Note: the PDK is modified. The flow below ran on ASAP7 with modified .lib files, in which the cells' delays, pin capacitances and power were randomly rescaled. The results are therefore not those of the original ASAP7. The other PDK files (.lef, .gds, wire RC) are unchanged.

--- config.mk ---
export PLATFORM = asap7
export DESIGN_NAME = la_iocfg_ctrl
export DESIGN_NICKNAME = d
export VERILOG_FILES = /design/src/rtl/la_iocfg_ctrl.sv
export SDC_FILE = /design/constraint.sdc
export NUM_CORES = 1
export LEC_CHECK = 0
export ABC_AREA = 1
export BC_NLDM_LIB_FILES = /design/modified/asap7sc7p5t_AO_RVT_FF_nldm_211120.lib /design/modified/asap7sc7p5t_INVBUF_RVT_FF_nldm_220122.lib /design/modified/asap7sc7p5t_OA_RVT_FF_nldm_211120.lib /design/modified/asap7sc7p5t_SIMPLE_RVT_FF_nldm_211120.lib /design/modified/asap7sc7p5t_SEQ_RVT_FF_nldm_220123.lib
export BUFFER_PORTS_ARGS = -buffer_cell BUFx4_ASAP7_75t_R
export CORE_MARGIN = 1
export CORE_UTILIZATION = 63
export CORNER = BC
export DETAILED_ROUTE_END_ITERATION = 6
export HOLD_SLACK_MARGIN = 5.0
export PLACE_DENSITY = 0.93
export RECOVER_POWER = 25
export SLEW_MARGIN = 20
export SYNTH_ARGS = -nofsm -noshare
export SYNTH_HDL_FRONTEND = slang
export SYNTH_SLANG_ARGS = --single-unit
--- constraint.sdc ---
# times in ps, capacitances in fF
create_clock -name clk -period 430 [get_ports clk]
set_clock_uncertainty 20 [all_clocks]
set_input_delay 21.5 -clock clk [delete_from_list [all_inputs] [get_ports clk]]
set_output_delay 21.5 -clock clk [all_outputs]
set_load 1 [all_outputs]
--- src/rtl/la_iocfg_ctrl.sv ---
`timescale 1ns/1ps
// la_iocfg_ctrl: loads per-pad config words into the IO ring serial chain, then strobes a capture
module la_iocfg_ctrl #(
   parameter int NPADS = 16,
   parameter int CFGW  = 13,
   parameter int DIVW  = 4,
   parameter int IW    = (NPADS > 1) ? $clog2(NPADS) : 1
) (
   input  logic            clk,
   input  logic            nreset,
   input  logic            start,
   input  logic            abort,
   input  logic [DIVW-1:0] div,
   output logic [IW-1:0]   cfg_idx,
   input  logic [CFGW-1:0] cfg_data,
   output logic            busy,
   output logic            done,
   output logic            aborted,
   output logic            ser_clk,
   output logic            ser_data,
   output logic            ser_load
);
   localparam int BW = (CFGW > 1) ? $clog2(CFGW) : 1;
   typedef enum logic [2:0] {IDLE, FETCH, SHIFT_LO, SHIFT_HI, LATCH, DONE} state_t;
   state_t state, nxt;
   logic [DIVW-1:0] dv, cnt;
   logic [CFGW-1:0] shreg, shreg_nxt;
   logic [BW-1:0] bitcnt, bitcnt_nxt;
   logic [IW-1:0] idx_nxt;
   logic phase_end;
   // next-state, shift register, bit and pad index sequencing; abort overrides everything
   always_comb begin
      phase_end = (cnt == dv);
      nxt = state;
      shreg_nxt = shreg;
      bitcnt_nxt = bitcnt;
      idx_nxt = cfg_idx;
      case (state)
         IDLE: if (start) begin
            nxt = FETCH;
            idx_nxt = IW'(NPADS - 1);
         end
         FETCH: begin
            shreg_nxt = cfg_data;
            bitcnt_nxt = BW'(CFGW - 1);
            nxt = SHIFT_LO;
         end
         SHIFT_LO: if (phase_end) nxt = SHIFT_HI;
         SHIFT_HI: if (phase_end) begin
            shreg_nxt = shreg << 1;
            if (bitcnt != '0) begin
               bitcnt_nxt = bitcnt - 1'b1;
               nxt = SHIFT_LO;
            end else if (cfg_idx != '0) begin
               idx_nxt = cfg_idx - 1'b1;
               nxt = FETCH;
            end else nxt = LATCH;
         end
         LATCH: if (phase_end) nxt = DONE;
         default: nxt = IDLE;
      endcase
      if (abort) nxt = IDLE;
   end
   // state and datapath registers; outputs are decoded from the next state so they are glitch-free and aligned with it
   always_ff @(posedge clk or negedge nreset) begin
      if (!nreset) begin
         state <= IDLE;
         dv <= '0;
         cnt <= '0;
         shreg <= '0;
         bitcnt <= '0;
         cfg_idx <= '0;
         busy <= 1'b0;
         done <= 1'b0;
         aborted <= 1'b0;
         ser_clk <= 1'b0;
         ser_data <= 1'b0;
         ser_load <= 1'b0;
      end else begin
         state <= nxt;
         shreg <= shreg_nxt;
         bitcnt <= bitcnt_nxt;
         cfg_idx <= idx_nxt;
         cnt <= (nxt != state) ? '0 : cnt + 1'b1;
         if (state == IDLE && start) dv <= div;
         busy <= nxt == FETCH || nxt == SHIFT_LO || nxt == SHIFT_HI || nxt == LATCH;
         done <= nxt == DONE;
         aborted <= abort && state != IDLE;
         ser_clk <= nxt == SHIFT_HI;
         ser_data <= (nxt == SHIFT_LO || nxt == SHIFT_HI) ? shreg_nxt[CFGW-1] : 1'b0;
         ser_load <= nxt == LATCH;
      end
   end
endmodule

--- asap7_excerpts/config.mk ---
# Excerpt of asap7/config.mk
# The design's config.mk overrides what is set with ?=.
export DONT_USE_CELLS          = *x1p*_ASAP7* *xp*_ASAP7*
export DONT_USE_CELLS          += SDF* ICG*
export MIN_ROUTING_LAYER       ?= M2
export MIN_CLK_ROUTING_LAYER   ?= M4
export MAX_ROUTING_LAYER       ?= M7
--- asap7_excerpts/tech.lef ---
# Excerpt of asap7/lef/asap7_tech_1x_201209.lef
LAYER M1
  TYPE ROUTING ;
  DIRECTION VERTICAL ;
  PITCH 0.036 ;
  WIDTH 0.018 ;
END M1
LAYER M2
  TYPE ROUTING ;
  DIRECTION HORIZONTAL ;
  WIDTH 0.018 ;
  PITCH 0.045 0.036 ;
END M2
LAYER M3
  TYPE ROUTING ;
  DIRECTION VERTICAL ;
  PITCH 0.036 ;
  WIDTH 0.018 ;
END M3
LAYER M4
  TYPE ROUTING ;
  DIRECTION HORIZONTAL ;
  PITCH 0.048 ;
  WIDTH 0.024 ;
END M4
LAYER M5
  TYPE ROUTING ;
  DIRECTION VERTICAL ;
  PITCH 0.048 ;
  WIDTH 0.024 ;
END M5
LAYER M6
  TYPE ROUTING ;
  DIRECTION HORIZONTAL ;
  PITCH 0.064 ;
  WIDTH 0.032 ;
END M6
LAYER M7
  TYPE ROUTING ;
  DIRECTION VERTICAL ;
  PITCH 0.064 ;
  WIDTH 0.032 ;
  TYPE ROUTING ;
  DIRECTION VERTICAL ;
END M7
# Excerpt of asap7/lef/asap7sc7p5t_28_R_1x_220121a.lef
SITE asap7sc7p5t
  CLASS CORE ;
  SIZE 0.054 BY 0.270 ;
END asap7sc7p5t
--- asap7_excerpts/setRC.tcl ---
# Excerpt of asap7/setRC.tcl
# Resistance in kohm and capacitance in fF, per um of wire. Final timing uses extracted values instead.
set_layer_rc -layer M2 -resistance 4.62311E-02 -capacitance 1.84542E-01
set_layer_rc -layer M3 -resistance 3.63251E-02 -capacitance 1.53955E-01
set_layer_rc -layer M4 -resistance 2.03083E-02 -capacitance 1.89434E-01
set_layer_rc -layer M5 -resistance 1.93005E-02 -capacitance 1.71593E-01
set_layer_rc -layer M6 -resistance 1.18619E-02 -capacitance 1.76146E-01
set_layer_rc -layer M7 -resistance 1.25311E-02 -capacitance 1.47030E-01
set_wire_rc -signal -resistance 3.23151E-02 -capacitance 1.73323E-01
set_wire_rc -clock -resistance 5.13971E-02 -capacitance 1.44549E-01
--- asap7_excerpts/modified/cells.lib ---
/* modified .lib: these are not the original PDK's values */
/* Excerpt of the modified library that the flow read. Cells: for some kinds of gate, the type with
   the most total area after synthesis of run 1. It also covers part of the worst setup path after
   synthesis of run 1. Some of that path's arcs have their delay table, with only the index points
   near the path's slews and loads. The other tables are samples, cut to their first index points.
   All files have the units and conditions of the first. Everything else is left out. */
/* /design/modified/asap7sc7p5t_AO_RVT_FF_nldm_211120.lib (modified) */
library (asap7sc7p5t_AO_RVT_FF_nldm_211120) {
  delay_model : table_lookup;
  capacitive_load_unit (1,ff);
  leakage_power_unit : "1pW";
  time_unit : "1ps";
  voltage_unit : "1V";
  nom_voltage : 0.77;
  lu_table_template (delay_template_7x7_x1) {
    variable_1 : input_net_transition;
    variable_2 : total_output_net_capacitance;
  }
  cell (AO221x1_ASAP7_75t_R) {
    area : 0.1458;
    leakage_power () {
      value : 51.2385;
    }
    pin (Y) {
      direction : output;
      function : "(A1 * A2) + (B1 * B2) + (C)";
      timing () {
        related_pin : "A1";
        timing_sense : positive_unate;
        timing_type : combinational;
        cell_rise (delay_template_7x7_x1) {
          index_1 ("5, 10");
          index_2 ("0.72, 1.44, 2.88");
          values ( \
            "14.7226, 16.612, 19.8588", \
            "15.7125, 17.6044, 20.8608" \
          );
        }
      }
    }
    pin (A1) {
      direction : input;
      capacitance : 0.498178;
    }
    pin (A2) {
      direction : input;
      capacitance : 0.465701;
    }
    pin (B1) {
      direction : input;
      capacitance : 0.541913;
    }
    pin (B2) {
      direction : input;
      capacitance : 0.510707;
    }
    pin (C) {
      direction : input;
      capacitance : 0.507691;
    }
  }
}
/* /design/modified/asap7sc7p5t_INVBUF_RVT_FF_nldm_220122.lib (modified) */
library (asap7sc7p5t_INVBUF_RVT_FF_nldm_211120) {
  lu_table_template (delay_template_7x7_x1) {
    variable_1 : input_net_transition;
    variable_2 : total_output_net_capacitance;
  }
  power_lut_template (power_template_7x7_x1) {
    variable_1 : input_transition_time;
    variable_2 : total_output_net_capacitance;
  }
  cell (BUFx3_ASAP7_75t_R) {
    area : 0.08748;
    leakage_power () {
      value : 53.4906;
    }
    pin (Y) {
      direction : output;
      function : "A";
      timing () {
        related_pin : "A";
        timing_sense : positive_unate;
        timing_type : combinational;
        cell_rise (delay_template_7x7_x1) {
          index_1 ("5, 10");
          index_2 ("1.44, 2.88");
          values ( \
            "8.35135, 9.5549", \
            "9.45202, 10.6399" \
          );
        }
      }
    }
    pin (A) {
      direction : input;
      capacitance : 0.776735;
    }
  }
  cell (INVx1_ASAP7_75t_R) {
    area : 0.04374;
    leakage_power () {
      value : 21.2005;
    }
    pin (Y) {
      direction : output;
      function : "!A";
      internal_power () {
        related_pin : "A";
        rise_power (power_template_7x7_x1) {
          index_1 ("5, 10, 20");
          index_2 ("0.72, 1.44, 2.88");
          values ( \
            "0.140503, 0.144705, 0.148153", \
            "0.13528, 0.137809, 0.140369", \
            "0.137104, 0.138092, 0.138917" \
          );
        }
      }
    }
    pin (A) {
      direction : input;
      capacitance : 0.793111;
    }
  }
  cell (INVx4_ASAP7_75t_R) {
    area : 0.08748;
    pin (Y) {
      direction : output;
      function : "!A";
      timing () {
        related_pin : "A";
        timing_sense : negative_unate;
        timing_type : combinational;
        cell_rise (delay_template_7x7_x1) {
          index_1 ("5, 10, 20, 40");
          index_2 ("2.88, 5.76");
          values ( \
            "4.17241, 5.82105", \
            "5.35335, 7.27611", \
            "7.02841, 9.54173", \
            "9.31409, 12.6344" \
          );
        }
      }
    }
    pin (A) {
      direction : input;
      capacitance : 3.00823;
    }
  }
  cell (INVx5_ASAP7_75t_R) {
    area : 0.10206;
    pin (Y) {
      direction : output;
      function : "!A";
      timing () {
        related_pin : "A";
        timing_sense : negative_unate;
        timing_type : combinational;
        cell_rise (delay_template_7x7_x1) {
          index_1 ("10, 20");
          index_2 ("5.76, 11.52");
          values ( \
            "6.64705, 9.29074", \
            "8.71542, 12.0699" \
          );
        }
      }
    }
    pin (A) {
      direction : input;
      capacitance : 3.74497;
    }
  }
}
/* /design/modified/asap7sc7p5t_OA_RVT_FF_nldm_211120.lib (modified) */
library (asap7sc7p5t_OA_RVT_FF_nldm_211120) {
  lu_table_template (delay_template_7x7_x1) {
    variable_1 : input_net_transition;
    variable_2 : total_output_net_capacitance;
  }
  cell (OA21x2_ASAP7_75t_R) {
    area : 0.10206;
    pin (Y) {
      direction : output;
      function : "(A1 * B) + (A2 * B)";
      timing () {
        related_pin : "A1";
        timing_sense : positive_unate;
        timing_type : combinational;
        cell_fall (delay_template_7x7_x1) {
          index_1 ("5, 10");
          index_2 ("1.44, 2.88");
          values ( \
            "16.9888, 19.4744", \
            "18.0556, 20.5361" \
          );
        }
      }
    }
    pin (A1) {
      direction : input;
      capacitance : 0.593623;
    }
    pin (A2) {
      direction : input;
      capacitance : 0.62255;
    }
    pin (B) {
      direction : input;
      capacitance : 0.610868;
    }
  }
  cell (OAI21x1_ASAP7_75t_R) {
    area : 0.11664;
    leakage_power () {
      value : 49.4503;
    }
    pin (Y) {
      direction : output;
      function : "(!A1 * !A2) + (!B)";
    }
    pin (A1) {
      direction : input;
      capacitance : 1.18964;
    }
    pin (A2) {
      direction : input;
      capacitance : 1.03576;
    }
    pin (B) {
      direction : input;
      capacitance : 1.32373;
    }
  }
}
/* /design/modified/asap7sc7p5t_SIMPLE_RVT_FF_nldm_211120.lib (modified) */
library (asap7sc7p5t_SIMPLE_RVT_FF_nldm_250407) {
  lu_table_template (delay_template_7x7) {
    variable_1 : input_net_transition;
    variable_2 : total_output_net_capacitance;
  }
  power_lut_template (power_template_7x7) {
    variable_1 : input_transition_time;
    variable_2 : total_output_net_capacitance;
  }
  cell (AND2x2_ASAP7_75t_R) {
    area : 0.08748;
    cell_leakage_power : 37.4697;
    leakage_power () {
      value : 37.4697;
    }
    pin (Y) {
      direction : output;
      function : "(A * B)";
      timing () {
        related_pin : "A";
        timing_sense : positive_unate;
        timing_type : combinational;
        cell_fall (delay_template_7x7) {
          index_1 ("10, 20");
          index_2 ("1.44, 2.88");
          values ( \
            "11.0482, 12.5599", \
            "13.2765, 14.789" \
          );
        }
      }
    }
    pin (A) {
      direction : input;
      capacitance : 0.780427;
    }
    pin (B) {
      direction : input;
      capacitance : 0.796275;
    }
  }
  cell (NAND2x1_ASAP7_75t_R) {
    area : 0.08748;
    cell_leakage_power : 56.9578;
    leakage_power () {
      value : 56.9578;
    }
    pin (Y) {
      direction : output;
      function : "(!A) + (!B)";
      internal_power () {
        related_pin : "B";
        rise_power (power_template_7x7) {
          index_1 ("5, 10");
          index_2 ("0.72, 1.44");
          values ( \
            "0.186474, 0.203877", \
            "0.170076, 0.185174" \
          );
        }
      }
    }
    pin (A) {
      direction : input;
      capacitance : 1.01424;
    }
    pin (B) {
      direction : input;
      capacitance : 1.01572;
    }
  }
  cell (NAND2x2_ASAP7_75t_R) {
    area : 0.1458;
    pin (Y) {
      direction : output;
      function : "(!A) + (!B)";
      timing () {
        related_pin : "B";
        timing_sense : negative_unate;
        timing_type : combinational;
        cell_rise (delay_template_7x7) {
          index_1 ("5, 10");
          index_2 ("1.44, 2.88, 5.76, 11.52");
          values ( \
            "3.93238, 5.23434, 7.70852, 12.504", \
            "4.91224, 6.22598, 8.71193, 13.5394" \
          );
        }
        cell_fall (delay_template_7x7) {
          index_1 ("5, 10, 20");
          index_2 ("2.88, 5.76, 11.52, 23.04");
          values ( \
            "4.17928, 6.02665, 9.66847, 16.9094", \
            "5.0764, 6.95869, 10.6094, 17.8617", \
            "6.26684, 8.67014, 12.5105, 19.7804" \
          );
        }
      }
    }
    pin (A) {
      direction : input;
      capacitance : 1.97314;
    }
    pin (B) {
      direction : input;
      capacitance : 2.08845;
    }
  }
  cell (NOR2x1_ASAP7_75t_R) {
    area : 0.08748;
    cell_leakage_power : 19.7253;
    leakage_power () {
      value : 19.7253;
    }
    pin (Y) {
      direction : output;
      function : "(!A * !B)";
      timing () {
        related_pin : "A";
        timing_sense : negative_unate;
        timing_type : combinational;
        cell_rise (delay_template_7x7) {
          index_1 ("5, 10");
          index_2 ("0.72, 1.44, 2.88");
          values ( \
            "6.45256, 8.24906, 11.7628", \
            "7.61158, 9.46542, 12.9967" \
          );
        }
      }
    }
    pin (A) {
      direction : input;
      capacitance : 1.26375;
    }
    pin (B) {
      direction : input;
      capacitance : 1.28086;
    }
  }
  cell (OR4x1_ASAP7_75t_R) {
    area : 0.10206;
    cell_leakage_power : 42.3399;
    leakage_power () {
      value : 42.3399;
    }
    pin (Y) {
      direction : output;
      function : "(A) + (B) + (C) + (D)";
      timing () {
        related_pin : "A";
        timing_sense : positive_unate;
        timing_type : combinational;
        cell_rise (delay_template_7x7) {
          index_1 ("5, 10, 20");
          index_2 ("0.72, 1.44, 2.88");
          values ( \
            "7.8539, 9.47552, 12.5167", \
            "8.97608, 10.5997, 13.6498", \
            "10.523, 12.1789, 15.255" \
          );
        }
      }
    }
    pin (A) {
      direction : input;
      capacitance : 0.676638;
    }
    pin (B) {
      direction : input;
      capacitance : 0.632054;
    }
    pin (C) {
      direction : input;
      capacitance : 0.630704;
    }
    pin (D) {
      direction : input;
      capacitance : 0.649356;
    }
  }
  cell (TIEHIx1_ASAP7_75t_R) {
    area : 0.04374;
    cell_leakage_power : 0.665931;
    leakage_power () {
      value : 0.665931;
    }
    pin (H) {
      direction : output;
      function : "1";
    }
  }
  cell (XOR2x2_ASAP7_75t_R) {
    area : 0.16038;
    cell_leakage_power : 78.86;
    leakage_power () {
      value : 78.86;
    }
    pin (Y) {
      direction : output;
      function : "(A * !B) + (!A * B)";
      timing () {
        related_pin : "A";
        timing_sense : non_unate;
        timing_type : combinational;
        cell_rise (delay_template_7x7) {
          index_1 ("5, 10");
          index_2 ("1.44, 2.88, 5.76");
          values ( \
            "23.2362, 25.8367, 30.2636", \
            "24.7122, 27.3169, 31.7429" \
          );
        }
      }
    }
    pin (A) {
      direction : input;
      capacitance : 1.0257;
    }
    pin (B) {
      direction : input;
      capacitance : 1.11419;
    }
  }
}
/* /design/modified/asap7sc7p5t_SEQ_RVT_FF_nldm_220123.lib (modified) */
library (asap7sc7p5t_SEQ_RVT_FF_nldm_220123) {
  lu_table_template (delay_template_7x7) {
    variable_1 : input_net_transition;
    variable_2 : total_output_net_capacitance;
  }
  power_lut_template (passive_power_template_7x1) {
    variable_1 : input_transition_time;
  }
  cell (DFFASRHQNx1_ASAP7_75t_R) {
    area : 0.37908;
    leakage_power () {
      value : 137.283;
    }
    pin (QN) {
      direction : output;
      function : "IQN";
      timing () {
        related_pin : "CLK";
        timing_sense : non_unate;
        timing_type : rising_edge;
        cell_fall (delay_template_7x7) {
          index_1 ("5, 10, 20");
          index_2 ("2.88, 5.76, 11.52, 23.04");
          values ( \
            "31.7945, 38.3451, 48.9095, 67.7677", \
            "32.8403, 39.3889, 49.9529, 68.7949", \
            "34.7474, 41.2964, 51.8585, 70.6969" \
          );
        }
      }
    }
    pin (CLK) {
      direction : input;
      capacitance : 0.704413;
      internal_power () {
        when : "(!D * !RESETN * !SETN * !QN)";
        rise_power (passive_power_template_7x1) {
          index_1 ("5, 10");
          values ( \
            "0.24084, 0.237355" \
          );
        }
      }
    }
    pin (D) {
      direction : input;
      capacitance : 0.872801;
    }
    pin (RESETN) {
      direction : input;
      capacitance : 1.12407;
    }
    pin (SETN) {
      direction : input;
      capacitance : 1.63024;
    }
    ff (IQN,IQNN) {
      clear : "!SETN";
      clocked_on : "CLK";
      next_state : "!D";
      preset : "!RESETN";
    }
  }
}
# results with the modified .lib
## After elaboration in Yosys (flattened, before gate mapping)

Index checks and enable logic that the tools add are counted.

| operators by class | value |
|---|---|
| add/sub/neg operators | 3 |
| equality and inequality tests | 16 |
| mux-type cells | 20 |
| reductions and logical operators | 15 |

Operators by type and width:

| cell | count |
|---|---|
| 4-bit 2-to-1 mux | 7 |
| 13-bit one-hot mux with 2 select lines | 1 |
| 3-bit 2-to-1 mux | 7 |
| 4-bit one-hot mux with 2 select lines | 2 |
| 3-bit one-hot mux with 5 select lines | 1 |
| 13-bit 2-to-1 mux | 1 |
| 3-bit by 2-bit equality test with 1-bit output (second input constant) | 4 |
| 2-bit inequality test (second input constant) | 5 |
| 3-bit equality test (second input constant) | 3 |
| 4-bit nonzero test | 2 |
| 4-bit by 1-bit subtractor with 4-bit output (second input constant) | 2 |
| 3-bit by 1-bit equality test with 1-bit output (second input constant) | 2 |
| 5-bit AND reduction | 1 |
| 4-bit by 1-bit adder with 4-bit output (second input constant) | 1 |
| 4-bit equality test | 1 |
| 1-bit logical OR | 4 |
| 2-bit nonzero test | 2 |
| 3-bit logical NOT | 1 |
| 3-bit inequality test | 1 |
| 3-bit AND reduction | 1 |
| 3-bit nonzero test | 1 |
| 1-bit logical AND | 2 |
| 2-bit AND reduction | 1 |
| 1-bit 2-to-1 mux | 1 |

| storage, ports and cells | value |
|---|---|
| bits in registers | 38 |
| input bits | 21 |
| output and inout bits | 10 |
| word-level logic and storage cells | 67 |

## Depth between registers and ports, before layout

Gate-level depths: netlist of run 1.

| depth | value |
|---|---|
| depth after elaboration | 10 |
| depth in mapped cells | 12 |
| depth with buffers taken out | 12 |

## Worst setup path before layout of run 1

No wires, ideal clock.

| timing path | value |
|---|---|
| path type | register -> register |
| start | reg state[0] |
| end | reg busy |
| setup time | 9.9 ps |
| data arrival time | 141.2 ps |
| required time | 400.1 ps |
| setup slack | 258.9 ps |
| cell stages (with the launch flop) | 12 |
| path buffers | 0 |
| clock period less this slack | 171.1 ps |
| path through | DFFASRHQNx1 -> INVx4 -> NAND2x2 -> INVx4 -> NAND2x2 -> INVx5 -> OAI21x1 -> AND2x2 -> NAND2x2 -> NAND2x2 -> OA21x2 -> NAND2x2 |

| on the way | value |
|---|---|
| longest elaborated chain between the ends | 7 |
| elaborated cells between the ends (all ways) | 18 |
| classes of those cells | eq/ne (8); mux (6); reduce/logical (4) |

RTL lines:

| element | line | RTL |
|---|---|---|
| start, declared | 25 | `state_t state, nxt;` |
| start signal, assigned | 80 | `state <= nxt;` |
| 3-bit equality test (tied with other cells) | 38 | `case (state)` |
| 3-bit one-hot mux with 5 select lines * | 38 |  |
| 3-bit 2-to-1 mux * | 62 | `if (abort) nxt = IDLE;` |
| 3-bit by 1-bit equality test with 1-bit output or 3-bit by 2-bit equality test with 1-bit output (tied branches) | 86 | `busy <= nxt == FETCH \|\| nxt == SHIFT_LO \|\| nxt == SHIFT_HI \|\| nxt == LATCH;` |
| 1-bit logical OR (2 in series) | 86 |  |
| 1-bit logical OR * | 86 |  |
| end signal, assigned | 73 | `busy <= 1'b0;` |
| end signal, assigned | 86 |  |
| end, declared | 16 | `output logic busy,` |

Mark *: on every way between the ends. The rest lies on a longest branch, timed or not.
A chain may end at the register's enable or synchronous reset.

## Worst setup path in the final report of run 1

| timing path | value |
|---|---|
| start | reg state[0] |
| end | reg bitcnt[1] |

| on the way | value |
|---|---|
| longest elaborated chain between the ends | 3 |
| elaborated cells between the ends (all ways) | 7 |
| classes of those cells | eq/ne (4); mux (1); reduce/logical (2) |

RTL lines:

| element | line | RTL |
|---|---|---|
| 3-bit by 2-bit equality test with 1-bit output or 3-bit by 1-bit equality test with 1-bit output (tied branches) | 38 |  |
| 2-bit inequality test (no source line) or 2-bit nonzero test (tied branches) | - |  |
| 3-bit AND reduction (no source line) | - |  |
| end signal, assigned | 82 | `bitcnt <= bitcnt_nxt;` |
| end, declared | 28 | `logic [BW-1:0] bitcnt, bitcnt_nxt;` |

Parallel ways exist; a longest one is shown, timed or not.

## The excerpt's cells in the synthesized netlist of run 1

Cells by type:

| library cell | count | total area (um^2) |
|---|---|---|
| DFFASRHQNx1 | 38 | 14.405 |
| NAND2x1 | 41 | 3.587 |
| INVx1 | 54 | 2.362 |
| AO221x1 | 11 | 1.604 |
| NAND2x2 | 8 | 1.166 |
| NOR2x1 | 8 | 0.700 |
| OAI21x1 | 6 | 0.700 |
| AND2x2 | 7 | 0.612 |
| XOR2x2 | 2 | 0.321 |
| BUFx3 | 3 | 0.262 |
| OA21x2 | 2 | 0.204 |
| INVx4 | 2 | 0.175 |
| INVx5 | 1 | 0.102 |
| OR4x1 | 1 | 0.102 |
| TIEHIx1 | 1 | 0.044 |
| other types (14) | 48 | 5.453 |
| total | 233 | 31.799 |

## Cell delays on the worst setup path before layout of run 1

No wires, ideal clock.

| launch | value |
|---|---|
| path type | register -> register |
| launch clock arrival | 0.0 ps |

Arcs:

| library cell | arc | edge in and out | slew at the input (ps) | load (fF) | cell delay (ps) |
|---|---|---|---|---|---|
| DFFASRHQNx1 | CLK to QN | rise to fall | 0.0 | 8.37 | 42.1 |
| INVx4 | A to Y | fall to rise | 35.6 | 5.49 | 11.7 |
| NAND2x2 | B to Y | rise to fall | 14.2 | 3.00 | 5.7 |
| INVx4 | A to Y | fall to rise | 7.3 | 3.57 | 5.1 |
| NAND2x2 | B to Y | rise to fall | 6.4 | 6.18 | 6.5 |
| INVx5 | A to Y | fall to rise | 12.5 | 8.65 | 8.6 |
| OAI21x1 | B to Y | rise to fall | 11.5 | 2.10 | 11.1 |
| AND2x2 | A to Y | fall to fall | 14.7 | 2.09 | 12.8 |
| NAND2x2 | B to Y | fall to rise | 6.0 | 6.24 | 8.3 |
| NAND2x2 | B to Y | rise to fall | 14.7 | 3.48 | 6.1 |
| OA21x2 | A1 to Y | fall to fall | 8.7 | 2.09 | 18.9 |
| NAND2x2 | B to Y | fall to rise | 9.8 | 0.87 | 4.4 |

| end of the path | value |
|---|---|
| data arrival time | 141.2 ps |
| required time | 400.1 ps |
| setup slack | 258.9 ps |

# results with the modified .lib
==> impl_metrics.ini, run 1 <==
[outcome]
outcome = complete, no violations

[timing]
grt_setup_unrepaired = no
period_minus_slack_ps = 195
final.period_utilization = 0.453
max_slew_headroom_at_the_worst_pin = 0.602
finalHoldViolations = 0
finalHoldWorstSlack_ps = 7.27
fmax_ghz = 5.14
final_max_slew_viol_count = 0
setup_total_negative_slack_ps = 0
worst-slew-pin-transition_ps = 127
report.final.setup_viol = 0

[cells_and_area]
areaGrowthSynthToFinish_pct = 31.1
most-common-layout-cells = INVx1_ASAP7_75t_R (54), BUFx2_ASAP7_75t_R (52), NAND2x1_ASAP7_75t_R (41), DFFASRHQNx1_ASAP7_75t_R (38), TIEHIx1_ASAP7_75t_R (38)
final_common_cell = INVx1_ASAP7_75t_R
fin_nets = 370
util_after_layout = 0.840
antenna_cells = 0
drive_above_1_share = 0.331

[die]
ioPinCount = 31
die_width_um = 9.10
floorplan.die.height_um = 9.10
initial_utilization = 0.640
rows = 26
core-area_um2 = 49.7
floorplan.die_area_um2 = 82.9

[global_route]
maximum_number_of_pins_on_one_net_before_global_route_repair = 39
vias_in_the_first_global_route = 2244
grt_first_pass_wirelength_um = 1010
grt_util_all_layers = 0.100
grt_overflow = 0

[route]
wl_per_cell_um = 1.53
routed.top_layer = M5
m3_routed_wirelength_um = 323
drt_wl_total_um = 615
drt_iter0_markers = 37
m4RoutedLength_um = 70
remaining_drc_errors = 0
route.vias.total = 2400
drt.antenna.violating_nets = 0
wl_m2_um = 198
viasPerCell = 5.97
drt_pass1_iterations = 4

[clock_tree]
clock_tree.root_cell = BUFx2_ASAP7_75t_R
worstSkewPairLatency_ps = 32
cts_buffers = 5
cts_resized = 0
htreeDepth = 2
ctsLongestPathBuffers = 2
cts_tree = built
clock_sinks = 38
clk_pin_slew_worst_paths_ps = 25

[logic_synthesis]
synth_cell_types = 29
synth.ff_latch_count = 38
synthTopCellsByArea = DFFASRHQNx1_ASAP7_75t_R (45%), NAND2x1_ASAP7_75t_R (11%), INVx1_ASAP7_75t_R (7.4%)
synth_cells = 233
yosysTopAreaCell = DFFASRHQNx1_ASAP7_75t_R
synth-seq-area-share = 0.453
synthesis.area_um2 = 31.8
yosys_warnings = 1
synthDominantCellAreaShare = 0.453
synth_area_per_cell_um2 = 0.136

[pwr]
pd_cells_nw_per_um2 = 11300
power.leakage_nw = 12.7
overall_power_after_layout_w = 0.000471
ir_drop_mv = 2.72

[worst_setup_path]
critPathTopFamily = simple AND/OR/NAND/NOR gates
slowest_delay_ps = 47
start_kind = register
critPathCaptureType = register
critical_path.slowest_cell = DFFASRHQNx1_ASAP7_75t_R
crit_fanout = 15
cp_cell_sequence = INVx4, AND3x2, INVx1, NAND2x2, INVx3, NOR2x2, NAND2x1, AOI21x1
timing_worst_setup_path_type = reg -> reg
critical_path.startpoint = state[0]
timing.critical_path.arrival_ps = 196
timing.critical_path.buf_inv = 3
origin_of_the_critical_flop_to_flop_path = state[0]
cp_data_required_time_ps = 431

[worst_hold_path]
worstHoldStart = div[2]
hold_path.class = in -> reg

[placement]
gpl.final_weighted_congestion = 0.542
post-dp-hpwl_um = 403
port-buffer-count = 30

[run]
timing.max_cap.violations = 0
## cell usage after synthesis
library cell and n:
OR2x2_ASAP7_75t_R 1, BUFx3_ASAP7_75t_R 3, INVx4_ASAP7_75t_R 2, NAND2x1_ASAP7_75t_R 41, AND3x1_ASAP7_75t_R 7, INVx3_ASAP7_75t_R 1
AND3x2_ASAP7_75t_R 1, AND2x2_ASAP7_75t_R 7, NOR2x1_ASAP7_75t_R 8, AOI21x1_ASAP7_75t_R 4, BUFx2_ASAP7_75t_R 2, XNOR2x2_ASAP7_75t_R 1
OAI21x1_ASAP7_75t_R 6, NOR2x2_ASAP7_75t_R 2, AOI22x1_ASAP7_75t_R 3, DFFASRHQNx1_ASAP7_75t_R 38, AO32x1_ASAP7_75t_R 1, NAND3x1_ASAP7_75t_R 7
OA21x2_ASAP7_75t_R 2, INVx5_ASAP7_75t_R 1, INVx1_ASAP7_75t_R 54, AO221x1_ASAP7_75t_R 11, NAND2x2_ASAP7_75t_R 8, AOI211x1_ASAP7_75t_R 4
AO21x1_ASAP7_75t_R 11, OR4x1_ASAP7_75t_R 1, INVx2_ASAP7_75t_R 3, TIEHIx1_ASAP7_75t_R 1, XOR2x2_ASAP7_75t_R 2
## path summary, 6_finish.rpt
check,to,slack (ps),cells past startpoint
max,bitcnt[1],235,8
min,dv[2],7,5
max reg2reg,bitcnt[1],235,8
min reg2reg,bitcnt[3],9,1
max in group asynchronous,dv[3],348,3
min in group asynchronous,shreg[10],13,3
## metal layers
layer  track usage  up-vias
M5          0.0295        0
M7               0        -
M4          0.0272       25
M3           0.216      183
M1               -      915
M2           0.215     1277
M6               0        0
## cell type report
cell class              instances  area, um2
clock buffers                   6      0.510
clock inverters                 2      0.175
fillers                       188       7.96
inverters                      61       2.89
multi-input cells             128       14.1
flip-flops and latches         38       14.4
well taps                      52       1.52
tie cells                      38       1.66
repair buffers                 77       6.49
## registers in the layout, indices dropped and copies added, names as in the netlist, 3 cells and up
signal	count
cnt	4
shreg	13
cfg_idx	4
bitcnt	4
dv	4
state	3
## metrics by stage
step           instance area [um2]  std cells  setup WS, ps
2_1_floorplan                 33.4        270           259
3_3_place_gp                  37.6        347           247
3_5_place_dp                  37.6        347           243
4_1_cts                       41.7        402           239
5_1_grt                       41.7        402           229
6_report                      41.7        402           235
## worst register-to-register path, stage delays in order (launching register included)
cell and delay (ps):
DFFASRHQNx1_ASAP7_75t_R 47, INVx4_ASAP7_75t_R 13, AND3x2_ASAP7_75t_R 31, INVx1_ASAP7_75t_R 23, NAND2x2_ASAP7_75t_R 12, INVx3_ASAP7_75t_R 11
NOR2x2_ASAP7_75t_R 13, NAND2x1_ASAP7_75t_R 8, AOI21x1_ASAP7_75t_R 7
## cells by family (layout without fill, tap and decap cells)
group,Yosys count,count (layout),synth area share
AO/OA/AOI/OAI,42,42,0.163
XOR/XNOR,3,3,0.0151
AND/OR/NAND/NOR,83,83,0.264
buffers and inverters,66,146,0.104
flip-flops,38,38,0.453
other,1,38,0.00138
## timing repair
item                                   in CTS  in global routing
hold buffers                               47                  0
setup buffers                               0                  0
endpoints found under the hold margin      67                  0
## report_power, final
group	total (W)	leakage (nW)	switching, W	internal, W
Sequential	0.000164	3.08	0.0000357	0.000128
Combinational	0.000225	9.40	0.000132	0.0000931
Clock	0.0000821	0.227	0.0000598	0.0000224
Total	0.000471	12.7	0.000227	0.000244
(Power assumes the default switching activity.)
==> inputs of run 2 (changes only) <==
Settings changed: CORE_UTILIZATION 63 to 58, PLACE_DENSITY 0.93 to 0.87.
Clock period 430 ps to 180 ps, I/O delays scaled along.
# results with the modified .lib
==> impl_metrics.ini, run 2 (synthesis gave the netlist of run 1 again) <==
[worst_hold_path]
hold_path.class = in -> reg

[timing]
finalHoldViolations = 0
grt_setup_unrepaired = no
period_minus_slack_ps = 178
fmax_ghz = 5.61
setup_total_negative_slack_ps = 0
report.final.setup_viol = 0
fin_ws_ps = 1.81
final_max_slew_viol_count = 0
max_slew_headroom_at_the_worst_pin = 0.611
final.period_utilization = 0.990
worst-slew-pin-transition_ps = 124

[route]
drt.antenna.violating_nets = 0
route.vias.total = 2543
wl_m2_um = 192
routed.top_layer = M5
drt_pass1_iterations = 4
drt_wl_total_um = 665
wl_per_cell_um = 1.53
drt_iter0_markers = 40
m3_routed_wirelength_um = 361
viasPerCell = 5.86
m4RoutedLength_um = 83
remaining_drc_errors = 0

[cells_and_area]
final_common_cell = BUFx2_ASAP7_75t_R
multi_input_area_um2 = 14.1
top_register = shreg
util_after_layout = 0.822
most-common-layout-cells = BUFx2_ASAP7_75t_R (77), INVx1_ASAP7_75t_R (54), NAND2x1_ASAP7_75t_R (41), DFFASRHQNx1_ASAP7_75t_R (38), TIEHIx1_ASAP7_75t_R (38)
largest_reg_flops = 13
areaGrowthSynthToFinish_pct = 38.3
antenna_cells = 0
drive_above_1_share = 0.384
fillCellCount = 210
register_area_um2 = 14.4
design_area_um2 = 44.0
fin_nets = 401

[clock_tree]
worstSkewPairLatency_ps = 30
cts_buffers = 5
clk_pin_slew_worst_paths_ps = 22
clock_sinks = 38
htreeDepth = 2
clock_tree.root_cell = BUFx2_ASAP7_75t_R
cts_tree = built
ctsLongestPathBuffers = 2

[pwr]
ir_drop_mv = 7.73
share_clk_of_total_power = 0.155
cell_internal_pwr_w = 0.000604
switching_fraction = 0.471
seqPwrFrac = 0.341
total_switching_power_w = 0.000537
power_frac_comb = 0.505
pd_cells_nw_per_um2 = 25900
power.leakage_nw = 13.5

[worst_setup_path]
timing_worst_setup_path_type = reg -> reg
critPathCaptureType = register
r2r_setup_slack_ps = 2
start_kind = register
timing.critical_path.arrival_ps = 178
cp_data_required_time_ps = 180
crit_fanout = 12

[global_route]
grt_util_all_layers = 0.0984
maximum_number_of_pins_on_one_net_before_global_route_repair = 39
vias_in_the_first_global_route = 2444
grt_first_pass_wirelength_um = 1090
grt_overflow = 0

[die]
core-area_um2 = 53.5
floorplan.die.height_um = 9.40
initial_utilization = 0.594
ioPinCount = 31
floorplan.die_area_um2 = 88.4
die_width_um = 9.40
rows = 27

[placement]
placement.cell_area_um2 = 38.2
pre_cts_slack_ps = 11.8
port-buffer-count = 30
gpl.final_weighted_congestion = 0.532
post-dp-hpwl_um = 389

[outcome]
outcome = complete, no violations

[run]
timing.max_cap.violations = 0
## run 2: stage by stage
step	hold slack, ps	total power [W]	std cells
after detailed placement	4.58	0.000896	355
after CTS	5.16	0.00112	434
final	5.60	0.00114	434
after global placement	3.93	0.000886	355
after floorplan	-22.5	0.000808	270
after global routing	6.50	0.00117	434
## run 2: repair_timing
item,in CTS,in global routing
endpoints found under the hold margin,70,0
setup buffers,0,0
hold buffers,72,0
resized for setup,0,0
## run 2: metal layers
layer / GRT usage / vias to the layer above
M2: 0.198 / 1317
M1: - / 976
M3: 0.220 / 214
M6: 0 / 0
M7: 0 / -
M5: 0.0326 / 0
M4: 0.0252 / 36
## run 2: final timing paths
check / startpoint / end / depth (start not counted)
worst max-delay path: state[1] / shreg[0] / 9
worst min-delay path: cfg_data[3] / shreg[3] / 7
worst max register to register: state[1] / shreg[0] / 9
worst min register to register: cfg_idx[1] / cfg_idx[1] / 1
max in group asynchronous: nreset / shreg[10] / 4
min in group asynchronous: nreset / shreg[3] / 4
## run 2: area by class of cell
type | count | share of cell area
clock buffer | 7 | 0.0129
inverter | 61 | 0.0656
multi-input combinational | 128 | 0.320
sequential | 38 | 0.327
tap | 54 | 0.0358
tie | 38 | 0.0378
timing repair buffer | 108 | 0.201
## run 2: critical path, cell delays in order, from the launching register on
cell                     delay, ps
DFFASRHQNx1_ASAP7_75t_R         37
INVx1_ASAP7_75t_R               20
NAND2x2_ASAP7_75t_R             14
INVx5_ASAP7_75t_R                9
NAND2x1_ASAP7_75t_R             12
NAND2x2_ASAP7_75t_R              8
INVx3_ASAP7_75t_R                7
BUFx3_ASAP7_75t_R               14
AO32x1_ASAP7_75t_R              14
BUFx2_ASAP7_75t_R               10
## run 2: power groups by stage
stage	clock [W]	combinational (W)	sequential, W
2_1_floorplan	0	0.000422	0.000386
3_3_place_gp	0	0.000497	0.000389
3_5_place_dp	0	0.000503	0.000393
4_1_cts	0.000177	0.000561	0.000386
5_1_grt	0.000183	0.000599	0.000393
6_report	0.000176	0.000576	0.000389
